==> config.mk <==
export PLATFORM = asap7
export DESIGN_NAME = io_gpio_bank
export DESIGN_NICKNAME = d
export VERILOG_FILES = /design/src/rtl/io_pkg.sv /design/src/rtl/io_sync_edge.sv /design/src/rtl/io_gpio_bank.sv
export SDC_FILE = /design/constraint.sdc
export NUM_CORES = 1
export LEC_CHECK = 0
export ABC_AREA = 1
export ABC_CLOCK_PERIOD_IN_PS = 500
export BUFFER_PORTS_ARGS = -buffer_cell BUFx2_ASAP7_75t_R
export CORE_MARGIN = 1.2
export CORE_UTILIZATION = 45
export CORNER = WC
export CTS_BUF_LIST = BUFx4_ASAP7_75t_R
export CTS_CLUSTER_DIAMETER = 50
export CTS_CLUSTER_SIZE = 20
export DETAILED_ROUTE_END_ITERATION = 7
export PLACE_DENSITY = 0.68
export SLEW_MARGIN = 30
export SYNTH_ARGS = -nofsm -noshare
export SYNTH_HDL_FRONTEND = slang
export SYNTH_HIERARCHICAL = 1
export SYNTH_MINIMUM_KEEP_SIZE = 0
export SYNTH_SLANG_ARGS = --single-unit
==> constraint.sdc <==
# times in ps, capacitances in fF
create_clock -name clk -period 500 [get_ports clk]
set_input_delay 125 -clock clk [delete_from_list [all_inputs] [get_ports clk]]
set_output_delay 125 -clock clk [all_outputs]
set_load 2 [all_outputs]
==> src/rtl/io_pkg.sv <==
// Shared definitions for IO peripherals on the raisin64 64-bit IO bus:
// register offsets for the GPIO bank and the bus handshake state encoding.
package io_pkg;

    localparam logic [7:0] GPIO_OUT       = 8'h00;
    localparam logic [7:0] GPIO_IN        = 8'h08;
    localparam logic [7:0] GPIO_EDGE_STAT = 8'h10;
    localparam logic [7:0] GPIO_IRQ_MASK  = 8'h18;
    localparam logic [7:0] GPIO_EDGE_POL  = 8'h20;
    localparam logic [7:0] GPIO_OUT_SET   = 8'h28;
    localparam logic [7:0] GPIO_OUT_CLR   = 8'h30;

    // One-wait-state handshake: accept in IDLE, signal completion in RESP.
    typedef enum logic {
        BUS_IDLE = 1'b0,
        BUS_RESP = 1'b1
    } bus_state_t;

endpackage

==> src/rtl/io_sync_edge.sv <==
// Input synchroniser with per-bit, polarity-selectable edge event generation.
// Events are suppressed until the chain and prev register hold real samples,
// so inputs already high when reset is released do not look like edges.
module io_sync_edge #(
    parameter int WIDTH  = 16,
    parameter int STAGES = 2
) (
    input  logic             clk,
    input  logic             rst_n,
    input  logic [WIDTH-1:0] async_in,
    input  logic [WIDTH-1:0] pol,
    output logic [WIDTH-1:0] sync_out,
    output logic [WIDTH-1:0] events
);

    localparam int PRIME = STAGES + 1;
    localparam int CNT_W = $clog2(PRIME + 1);

    logic [WIDTH-1:0] chain [STAGES];
    logic [WIDTH-1:0] prev;
    logic [CNT_W-1:0] prime_cnt;
    logic             primed;

    assign sync_out = chain[STAGES-1];
    assign primed   = (prime_cnt == CNT_W'(PRIME));

    // Shift the asynchronous inputs through the synchroniser flop chain.
    always_ff @(posedge clk or negedge rst_n) begin
        if (!rst_n) begin
            for (int i = 0; i < STAGES; i++) begin
                chain[i] <= '0;
            end
        end else begin
            chain[0] <= async_in;
            for (int i = 1; i < STAGES; i++) begin
                chain[i] <= chain[i-1];
            end
        end
    end

    // Remember last cycle's synchronised value and count up to the primed state.
    always_ff @(posedge clk or negedge rst_n) begin
        if (!rst_n) begin
            prev      <= '0;
            prime_cnt <= '0;
        end else begin
            prev <= sync_out;
            if (!primed) begin
                prime_cnt <= prime_cnt + CNT_W'(1);
            end
        end
    end

    // Rising edges where pol=0, falling edges where pol=1, gated by priming.
    always_comb begin
        events = '0;
        if (primed) begin
            events = (~pol & sync_out & ~prev) | (pol & ~sync_out & prev);
        end
    end

endmodule

==> src/rtl/io_gpio_bank.sv <==
// Memory-mapped GPIO bank: output register with set/clear aliases, synchronised
// inputs, sticky edge status with W1C clear and a maskable level interrupt.
module io_gpio_bank
    import io_pkg::*;
#(
    parameter int OUT_W       = 16,
    parameter int IN_W        = 16,
    parameter int SYNC_STAGES = 2,
    parameter int OFS_W       = 6
) (
    input  logic             clk,
    input  logic             rst_n,
    input  logic             bus_sel,
    input  logic             bus_valid,
    input  logic             bus_write,
    input  logic [OFS_W-1:0] bus_ofs,
    input  logic [63:0]      bus_wdata,
    output logic [63:0]      bus_rdata,
    output logic             bus_ready,
    input  logic [IN_W-1:0]  gpio_in,
    output logic [OUT_W-1:0] gpio_out,
    output logic             irq
);

    bus_state_t       state;
    bus_state_t       next_state;
    logic             accept;
    logic             wr_en;
    logic             rd_en;
    logic [OFS_W-1:0] reg_ofs;
    logic             sel_out, sel_in, sel_stat, sel_mask, sel_pol, sel_set, sel_clr;

    logic [OUT_W-1:0] out_reg;
    logic [IN_W-1:0]  in_sync;
    logic [IN_W-1:0]  edge_stat;
    logic [IN_W-1:0]  irq_mask;
    logic [IN_W-1:0]  edge_pol;
    logic [IN_W-1:0]  events;
    logic [IN_W-1:0]  stat_clr;
    logic [63:0]      read_data;

    io_sync_edge #(
        .WIDTH  (IN_W),
        .STAGES (SYNC_STAGES)
    ) u_sync_edge (
        .clk      (clk),
        .rst_n    (rst_n),
        .async_in (gpio_in),
        .pol      (edge_pol),
        .sync_out (in_sync),
        .events   (events)
    );

    assign reg_ofs  = {bus_ofs[OFS_W-1:3], 3'b000};
    assign sel_out  = (reg_ofs == OFS_W'(GPIO_OUT));
    assign sel_in   = (reg_ofs == OFS_W'(GPIO_IN));
    assign sel_stat = (reg_ofs == OFS_W'(GPIO_EDGE_STAT));
    assign sel_mask = (reg_ofs == OFS_W'(GPIO_IRQ_MASK));
    assign sel_pol  = (reg_ofs == OFS_W'(GPIO_EDGE_POL));
    assign sel_set  = (reg_ofs == OFS_W'(GPIO_OUT_SET));
    assign sel_clr  = (reg_ofs == OFS_W'(GPIO_OUT_CLR));

    assign accept   = (state == BUS_IDLE) && bus_sel && bus_valid;
    assign wr_en    = accept && bus_write;
    assign rd_en    = accept && !bus_write;
    assign gpio_out = out_reg;

    // Handshake state register; reset drops any transaction in flight.
    always_ff @(posedge clk or negedge rst_n) begin
        if (!rst_n) begin
            state <= BUS_IDLE;
        end else begin
            state <= next_state;
        end
    end

    // Next-state and ready: RESP lasts exactly one cycle before returning to IDLE.
    always_comb begin
        next_state = state;
        bus_ready  = 1'b0;
        case (state)
            BUS_IDLE: begin
                if (accept) begin
                    next_state = BUS_RESP;
                end
            end
            BUS_RESP: begin
                bus_ready  = 1'b1;
                next_state = BUS_IDLE;
            end
            default: next_state = BUS_IDLE;
        endcase
    end

    // Read mux; write-only and unmapped offsets return zero.
    always_comb begin
        read_data = '0;
        if (sel_out) begin
            read_data = 64'(out_reg);
        end else if (sel_in) begin
            read_data = 64'(in_sync);
        end else if (sel_stat) begin
            read_data = 64'(edge_stat);
        end else if (sel_mask) begin
            read_data = 64'(irq_mask);
        end else if (sel_pol) begin
            read_data = 64'(edge_pol);
        end
    end

    // Bits written as 1 to the status register are cleared this cycle.
    always_comb begin
        stat_clr = '0;
        if (wr_en && sel_stat) begin
            stat_clr = bus_wdata[IN_W-1:0];
        end
    end

    // Register writes take effect on the accept edge; reads are captured there too.
    always_ff @(posedge clk or negedge rst_n) begin
        if (!rst_n) begin
            out_reg   <= '0;
            irq_mask  <= '0;
            edge_pol  <= '0;
            bus_rdata <= '0;
        end else begin
            if (wr_en) begin
                if (sel_out) begin
                    out_reg <= bus_wdata[OUT_W-1:0];
                end else if (sel_set) begin
                    out_reg <= out_reg | bus_wdata[OUT_W-1:0];
                end else if (sel_clr) begin
                    out_reg <= out_reg & ~bus_wdata[OUT_W-1:0];
                end else if (sel_mask) begin
                    irq_mask <= bus_wdata[IN_W-1:0];
                end else if (sel_pol) begin
                    edge_pol <= bus_wdata[IN_W-1:0];
                end
            end
            if (rd_en) begin
                bus_rdata <= read_data;
            end
        end
    end

    // Sticky edge status (a new event beats a simultaneous clear) and registered irq.
    always_ff @(posedge clk or negedge rst_n) begin
        if (!rst_n) begin
            edge_stat <= '0;
            irq       <= 1'b0;
        end else begin
            edge_stat <= (edge_stat & ~stat_clr) | events;
            irq       <= |(edge_stat & irq_mask);
        end
    end

endmodule

==> flow_metrics.py, run 1 <==
metrics = {
    "clock_network": {
        "clock_latency_on_the_worst_skew_pair_ps": 110,
        "cts.htree.levels": 4,
        "clockBufferDepth": 2,
        "cts-root-buf": "BUFx4_ASAP7_75t_R",
        "tritoncts": "built",
        "post-cts-setup-buffers": 0,
        "cts_num_sinks": 132,
        "cts.reportedPaths.clkPinSlew_ps": 35,
        "cts_made_buffers": 17,
    },
    "synth": {
        "ys_seq_elements": 132,
        "post_synthesis_sequential_area_ratio_pct": 44.0,
        "synth-warning-count": 33,
        "synthesis.area_per_instance_um2": 0.136,
        "netlist-cell-type-count": 29,
        "synth_cells": 839,
        "synth_area_um2": 114,
    },
    "worst_setup_path": {
        "critPathArrivalTime_ps": 304,
        "critical_path_required_ps": 375,
        "crit_start": "gpio_out[15]",
        "timing.setup.critical_path_class": "reg2out",
        "critical_path.max_fanout": 3,
        "crit-reg2reg-capture": "edge_pol[11]",
        "timing.rr.start": "state",
        "critPathLaunchType": "register",
        "endpoint_kind": "output pin",
        "crit_path_end": "gpio_out[15]",
        "ff2ff_setup_slack_ps": 98,
        "worst-r2r-cell-count": 5,
    },
    "layout": {
        "num-fill-cells": 1408,
        "final_cell_mix": "INVx1_ASAP7_75t_R (159), NAND2x1_ASAP7_75t_R (143), DFFASRHQNx1_ASAP7_75t_R (132), TIEHIx1_ASAP7_75t_R (132), BUFx2_ASAP7_75t_R (96)",
        "final_layout_size_suffix_gt1_share_pct": 16.9,
        "multiInputGateArea_um2": 48.1,
        "final-instance-count-excl-fill": 1178,
        "ff_latch_area_um2": 50.0,
        "n_antenna_cell": 0,
        "layout.cell_area.non_filler_um2": 128,
        "layout.cells.most_common": "INVx1_ASAP7_75t_R",
        "area_growth_syn_to_layout_pct": 12.5,
        "final_net_count": 1140,
    },
    "place": {
        "finalWeightedCongestion": 0.545,
        "port_buffers": 73,
        "dpl.cell_count": 1138,
        "postPlaceCellArea_um2": 125,
        "place.detailed.hpwl_um": 1610,
    },
    "die": {
        "die_area_um2": 335,
        "floorplan.die.height_um": 18.3,
        "core_area_um2": 248,
        "std_cell_rows": 58,
        "pin_count": 173,
        "starting_utilization_of_the_core_area_pct": 45.9,
        "die_w_um": 18.3,
    },
    "sta": {
        "min_period_over_period_pct": 85.9,
        "worst_slew_pin_slew_ps": 186,
        "setup_viol": 0,
        "fin_setup_tns_ps": 0,
        "pins_over_slew_limit": 0,
        "slew_headroom_pct": 41.8,
        "post-route-min-period_ps": 429,
        "clock-skew-final_ps": 8.77,
        "fmax_ghz": 2.33,
        "grt_setup_unrepaired": "false",
        "timing_hold_violations_final": 0,
    },
    "pwr": {
        "power.total_uw": 566,
        "peakVddDrop_mv": 2.42,
        "power.leakage_nw": 1120,
        "power-per-cell-area_mw_per_mm2": 4430,
    },
    "detailed_routing": {
        "avgViaCountPerCell": 6.11,
        "vias_after_detailed_routing": 7203,
        "route.detailed.drc": 0,
        "m4_wirelength_um": 200,
        "number_of_drc_markers_after_the_initial_detailed_route_iteration": 71,
        "wl_um": 2220,
        "drt_pre_antenna_iters": 3,
        "ant_nets": 0,
        "routedWlPerCell_um": 1.88,
        "wirelength_m2_um": 812,
        "route.m3.wl_um": 1130,
    },
    "run": {
        "timing.max_cap.violations": 0,
    },
    "grt": {
        "pin_count_of_the_biggest_net_entering_global_routing": 51,
        "grtUsageTotal_pct": 8.20,
        "grt_first_pass_wirelength_um": 3490,
        "grt-ovfl-total": 0,
        "first_global_vias": 6852,
    },
    "run_status": {
        "status": "finished clean",
    },
    "hold_path": {
        "hold_path.class": "in2reg",
        "hold-path-cell-count": 1,
    },
}
[Yosys cell counts]
master | number | area, um^2
AND3x1_ASAP7_75t_R | 3 | 0.262
AND4x1_ASAP7_75t_R | 3 | 0.306
AO21x1_ASAP7_75t_R | 4 | 0.350
AOI21x1_ASAP7_75t_R | 52 | 6.07
AOI22x1_ASAP7_75t_R | 2 | 0.292
BUFx12f_ASAP7_75t_R | 4 | 1.05
BUFx2_ASAP7_75t_R | 84 | 6.12
BUFx3_ASAP7_75t_R | 1 | 0.0875
BUFx4_ASAP7_75t_R | 1 | 0.102
BUFx4f_ASAP7_75t_R | 1 | 0.117
BUFx6f_ASAP7_75t_R | 5 | 0.729
DFFASRHQNx1_ASAP7_75t_R | 132 | 50.0
INVx1_ASAP7_75t_R | 159 | 6.95
INVx3_ASAP7_75t_R | 3 | 0.219
INVx4_ASAP7_75t_R | 1 | 0.0875
NAND2x1_ASAP7_75t_R | 143 | 12.5
NAND2x2_ASAP7_75t_R | 15 | 2.19
NAND3x1_ASAP7_75t_R | 43 | 6.90
NOR2x1_ASAP7_75t_R | 72 | 6.30
NOR2x2_ASAP7_75t_R | 2 | 0.292
NOR3x1_ASAP7_75t_R | 1 | 0.160
NOR3x2_ASAP7_75t_R | 1 | 0.292
OA21x2_ASAP7_75t_R | 15 | 1.53
OAI21x1_ASAP7_75t_R | 75 | 8.75
OAI22x1_ASAP7_75t_R | 11 | 1.60
OR2x2_ASAP7_75t_R | 1 | 0.0875
OR4x1_ASAP7_75t_R | 2 | 0.204
TIEHIx1_ASAP7_75t_R | 2 | 0.0875
TIELOx1_ASAP7_75t_R | 1 | 0.0437
[per-stage QoR]
stage | utilization [%] | setup slack (ps) | hold slack, ps
finish | 51.6 | 70.7 | 11.8
global route | 51.6 | 54.4 | 0.721
CTS | 51.4 | 64.7 | 5.66
detailed placement | 50.3 | 16.8 | 67.6
global placement | 50.3 | 19.1 | 67.6
floorplan | - | 70.4 | 67.2
[layer usage]
metal / part of all wire, % / track usage (%) / vias to the layer above
M1: - / - / 2735
M2: 37 / 18.3 / 4002
M3: 51 / 17.2 / 376
M4: 9.0 / 2.36 / 90
M5: 3.2 / 2.09 / 0
M6: 0 / 0 / 0
M7: 0 / 0 / -
[critical path: stages, from the launching register on]
cell,delay [ps]
DFFASRHQNx1_ASAP7_75t_R,107
INVx1_ASAP7_75t_R,44
BUFx2_ASAP7_75t_R,44
[power by group]
group / switching, mW / internal, mW
registers: 0.0189 / 0.231
clock network: 0.0909 / 0.0619
logic: 0.104 / 0.0587
total: 0.214 / 0.351
[final cells by class]
cell class	instances	share of cell area, %
Clock buffer	20	1.60
Clock inverter	12	0.615
Inverter	163	5.68
Multi-Input combinational cell	445	37.6
Sequential cell	132	39.1
Tap cell	116	2.64
Tie cell	180	6.15
Timing Repair Buffer	110	6.61
[worst min path at each step]
stage	endpoint	startpoint	slack [ps]
final	u_sync_edge/chain[28]	gpio_in[12]	12
after global routing	u_sync_edge/chain[28]	gpio_in[12]	0.7
after CTS	u_sync_edge/chain[20]	gpio_in[4]	6
after detailed placement	u_sync_edge/sync_out[7]	u_sync_edge/chain[23]	68
after global placement	u_sync_edge/sync_out[12]	u_sync_edge/chain[28]	68
after floorplan	u_sync_edge/sync_out[0]	u_sync_edge/chain[16]	67
[repair_timing]
item,4_1_cts,5_1_grt
resized for setup,0,0
endpoints found under the hold margin,0,8
hold buffers,0,8
[sequential cells by signal, indices dropped and copies added, names as in the netlist]
register,count
edge_pol,16
gpio_out,16
edge_stat,16
bus_rdata,16
state,1
irq,1
u_sync_edge/sync_out,16
irq_mask,16
u_sync_edge/prev,16
u_sync_edge/chain,16
u_sync_edge/prime_cnt,2
[kinds of logic after synthesis]
| logic type | after synthesis | synth area share [%] |
|---|---|---|
| other | 3 | 0.115 |
| DFF | 132 | 44.0 |
| and+or+nand+nor | 286 | 25.9 |
| buffers and inverters | 259 | 13.6 |
| AOI/OAI and AO/OA | 159 | 16.3 |
No activity file was read; power rests on OpenSTA's default activity.
==> inputs of run 2 (changes only) <==
--- a/config.mk
+++ b/config.mk
@@ -6,7 +6,7 @@
 export NUM_CORES = 1
 export LEC_CHECK = 0
 export ABC_AREA = 1
-export ABC_CLOCK_PERIOD_IN_PS = 500
+export ABC_CLOCK_PERIOD_IN_PS = 530
 export BUFFER_PORTS_ARGS = -buffer_cell BUFx2_ASAP7_75t_R
 export CORE_MARGIN = 1.2
 export CORE_UTILIZATION = 45
==> constraint.sdc (replaced) <==
# times in ps, capacitances in fF
create_clock -name clk -period 530 [get_ports clk]
set_input_delay 132.5 -clock clk [delete_from_list [all_inputs] [get_ports clk]]
set_output_delay 132.5 -clock clk [all_outputs]
set_load 2 [all_outputs]
==> run 2 against run 1 <==
  * Sequential share of layout area up 0.35 points
  * Utilization shrank 0.46 points
  * Clock power is 12% lower
  * Routed wire length fell by 1.6%
  * Cell count shrank 1.1%
  * Total power fell by 7.5%
  * Critical path depth up 3
  * Design area down 0.89%
  * Count of clock-buffer cells in the layout down 1
  * Sequential power down 6%
  * Register-to-register slack lost 4 ps
  * Largest cell class unchanged
  * Largest power group unchanged
==> flow_metrics.py, run 2 (synthesis results as in run 1) <==
metrics = {
    "worst_setup_path": {
        "critical_path.most_common_cell": "NAND2x1_ASAP7_75t_R",
        "critPathTopFamily": "simple AND/OR/NAND/NOR gates",
        "ff2ff_setup_slack_ps": 94,
        "timing.rr.start": "state",
        "worst-path-stages": 5,
        "critical_path.slowest_cell": "DFFASRHQNx1_ASAP7_75t_R",
        "crit_path_cell_chain": "AND4x1 -> NAND2x1 -> BUFx2 -> NAND2x1 -> OAI21x1",
        "endpoint_kind": "register",
        "critical_path_required_ps": 604,
        "critPathArrivalTime_ps": 510,
        "crit-reg2reg-capture": "edge_pol[4]",
        "critical_path.max_fanout": 16,
        "critPathMaxStageDelay_ps": 109,
        "crit_start": "state",
        "timing.setup.critical_path_class": "reg2reg",
        "count_of_buffer_and_inverter_cells_on_the_critical_path": 1,
        "critPathLaunchType": "register",
        "worst-r2r-cell-count": 5,
    },
    "pwr": {
        "swShare_pct": 37.5,
        "power.total_uw": 524,
        "power.leakage_nw": 1100,
        "sequentialPowerShare_pct": 45.0,
        "cellInternalPower_uw": 326,
        "power.switching_uw": 197,
        "peakVddDrop_mv": 1.88,
        "power-per-cell-area_mw_per_mm2": 4130,
        "power.share.combinational_pct": 29.2,
        "p_clk_share_pct": 25.7,
    },
    "die": {
        "std_cell_rows": 58,
        "die_w_um": 18.3,
        "starting_utilization_of_the_core_area_pct": 45.9,
        "die_area_um2": 335,
        "floorplan.die.height_um": 18.3,
        "core_area_um2": 248,
        "pin_count": 173,
    },
    "clock_network": {
        "cts.reportedPaths.clkPinSlew_ps": 35,
        "cts-root-buf": "BUFx4_ASAP7_75t_R",
        "cts.htree.levels": 4,
        "post-cts-setup-buffers": 0,
        "tritoncts": "built",
        "cts_made_buffers": 17,
        "ctsHoldBuffers": 0,
        "clock_latency_on_the_worst_skew_pair_ps": 110,
        "clockBufferDepth": 2,
        "cts_repair_resize_count": 0,
        "cts_num_sinks": 132,
    },
    "layout": {
        "layout.cells.most_common": "INVx1_ASAP7_75t_R",
        "area_growth_syn_to_layout_pct": 11.5,
        "final_layout_size_suffix_gt1_share_pct": 15.9,
        "final_cell_mix": "INVx1_ASAP7_75t_R (159), NAND2x1_ASAP7_75t_R (143), DFFASRHQNx1_ASAP7_75t_R (132), TIEHIx1_ASAP7_75t_R (132), BUFx2_ASAP7_75t_R (92)",
        "n_antenna_cell": 0,
        "final_net_count": 1130,
        "num-fill-cells": 1440,
    },
    "detailed_routing": {
        "wl_um": 2180,
        "route.detailed.drc": 0,
        "drt_pre_antenna_iters": 4,
        "number_of_drc_markers_after_the_initial_detailed_route_iteration": 113,
        "avgViaCountPerCell": 6.18,
        "vias_after_detailed_routing": 7197,
        "routedWlPerCell_um": 1.87,
        "ant_nets": 0,
    },
    "sta": {
        "fmax_ghz": 2.29,
        "pins_over_slew_limit": 0,
        "post-route-min-period_ps": 436,
        "fin_setup_tns_ps": 0,
        "worst_slew_pin_slew_ps": 192,
        "setup_viol": 0,
        "timing_hold_violations_final": 0,
        "min_period_over_period_pct": 82.2,
        "clock-skew-final_ps": 8.99,
        "grt_setup_unrepaired": "false",
        "slew_headroom_pct": 39.9,
    },
    "grt": {
        "grt-ovfl-total": 0,
        "first_global_vias": 6665,
        "pin_count_of_the_biggest_net_entering_global_routing": 64,
        "grt_use_m3_pct": 16.5,
        "global_route.usage.m4_pct": 2.65,
        "grtUsageTotal_pct": 8.00,
        "grt-busiest-layer": "M2",
        "grt_first_pass_wirelength_um": 3400,
        "use_m2_pct": 17.9,
    },
    "hold_path": {
        "hold_path.class": "in2reg",
        "hold-path-cell-count": 1,
        "whs_endpoint": "u_sync_edge/chain[22]",
        "min_from": "gpio_in[6]",
    },
    "place": {
        "finalWeightedCongestion": 0.545,
        "place.detailed.hpwl_um": 1580,
        "port_buffers": 73,
    },
    "run_status": {
        "status": "finished clean",
    },
    "run": {
        "timing.max_cap.violations": 0,
    },
}
[run 2: cell type report]
cell class                 instances  area (um^2)  share of cell area (%)
clock inverter                    10        0.598                   0.471
multi-input combinational        445         48.1                    37.9
inverter                         163         7.26                    5.73
clock buffer                      19         1.94                    1.53
tap                              116         3.38                    2.67
timing repair buffer             100         7.61                    6.00
tie                              180         7.87                    6.21
sequential                       132         50.0                    39.5
[run 2: how the worst max path moves through the flow]
stage,end,slack (ps)
after floorplan,irq_mask[14],93
after detailed placement,edge_stat[8],2
final,edge_pol[4],94
after global placement,edge_stat[5],8
after global routing,gpio_out[14],77
after CTS,gpio_out[14],88
[run 2: metrics by stage]
stage	setup slack (ps)	cells	area, um^2	hold WS (ps)	utilization, %
3_5_place_dp	2.35	1136	124	67.7	50.1
2_1_floorplan	92.9	1016	121	67.2	-
6_report	94.1	1165	127	18.5	51.2
5_1_grt	76.6	1165	127	8.47	51.2
3_3_place_gp	7.97	1136	124	67.6	50.1
4_1_cts	87.8	1165	127	14.5	51.2
[run 2: per-layer routing]
metal	vias up	wire (um)
M7	-	0
M6	0	0
M5	0	68
M4	88	190
M3	369	1110
M2	4028	811
M1	2712	-
[run 2: power groups by stage]
stage	registers [mW]	logic, mW	clock network, mW
after floorplan	0.239	0.127	0
after global placement	0.240	0.153	0
after detailed placement	0.241	0.154	0
after CTS	0.236	0.154	0.137
after global routing	0.237	0.163	0.144
final	0.236	0.153	0.135
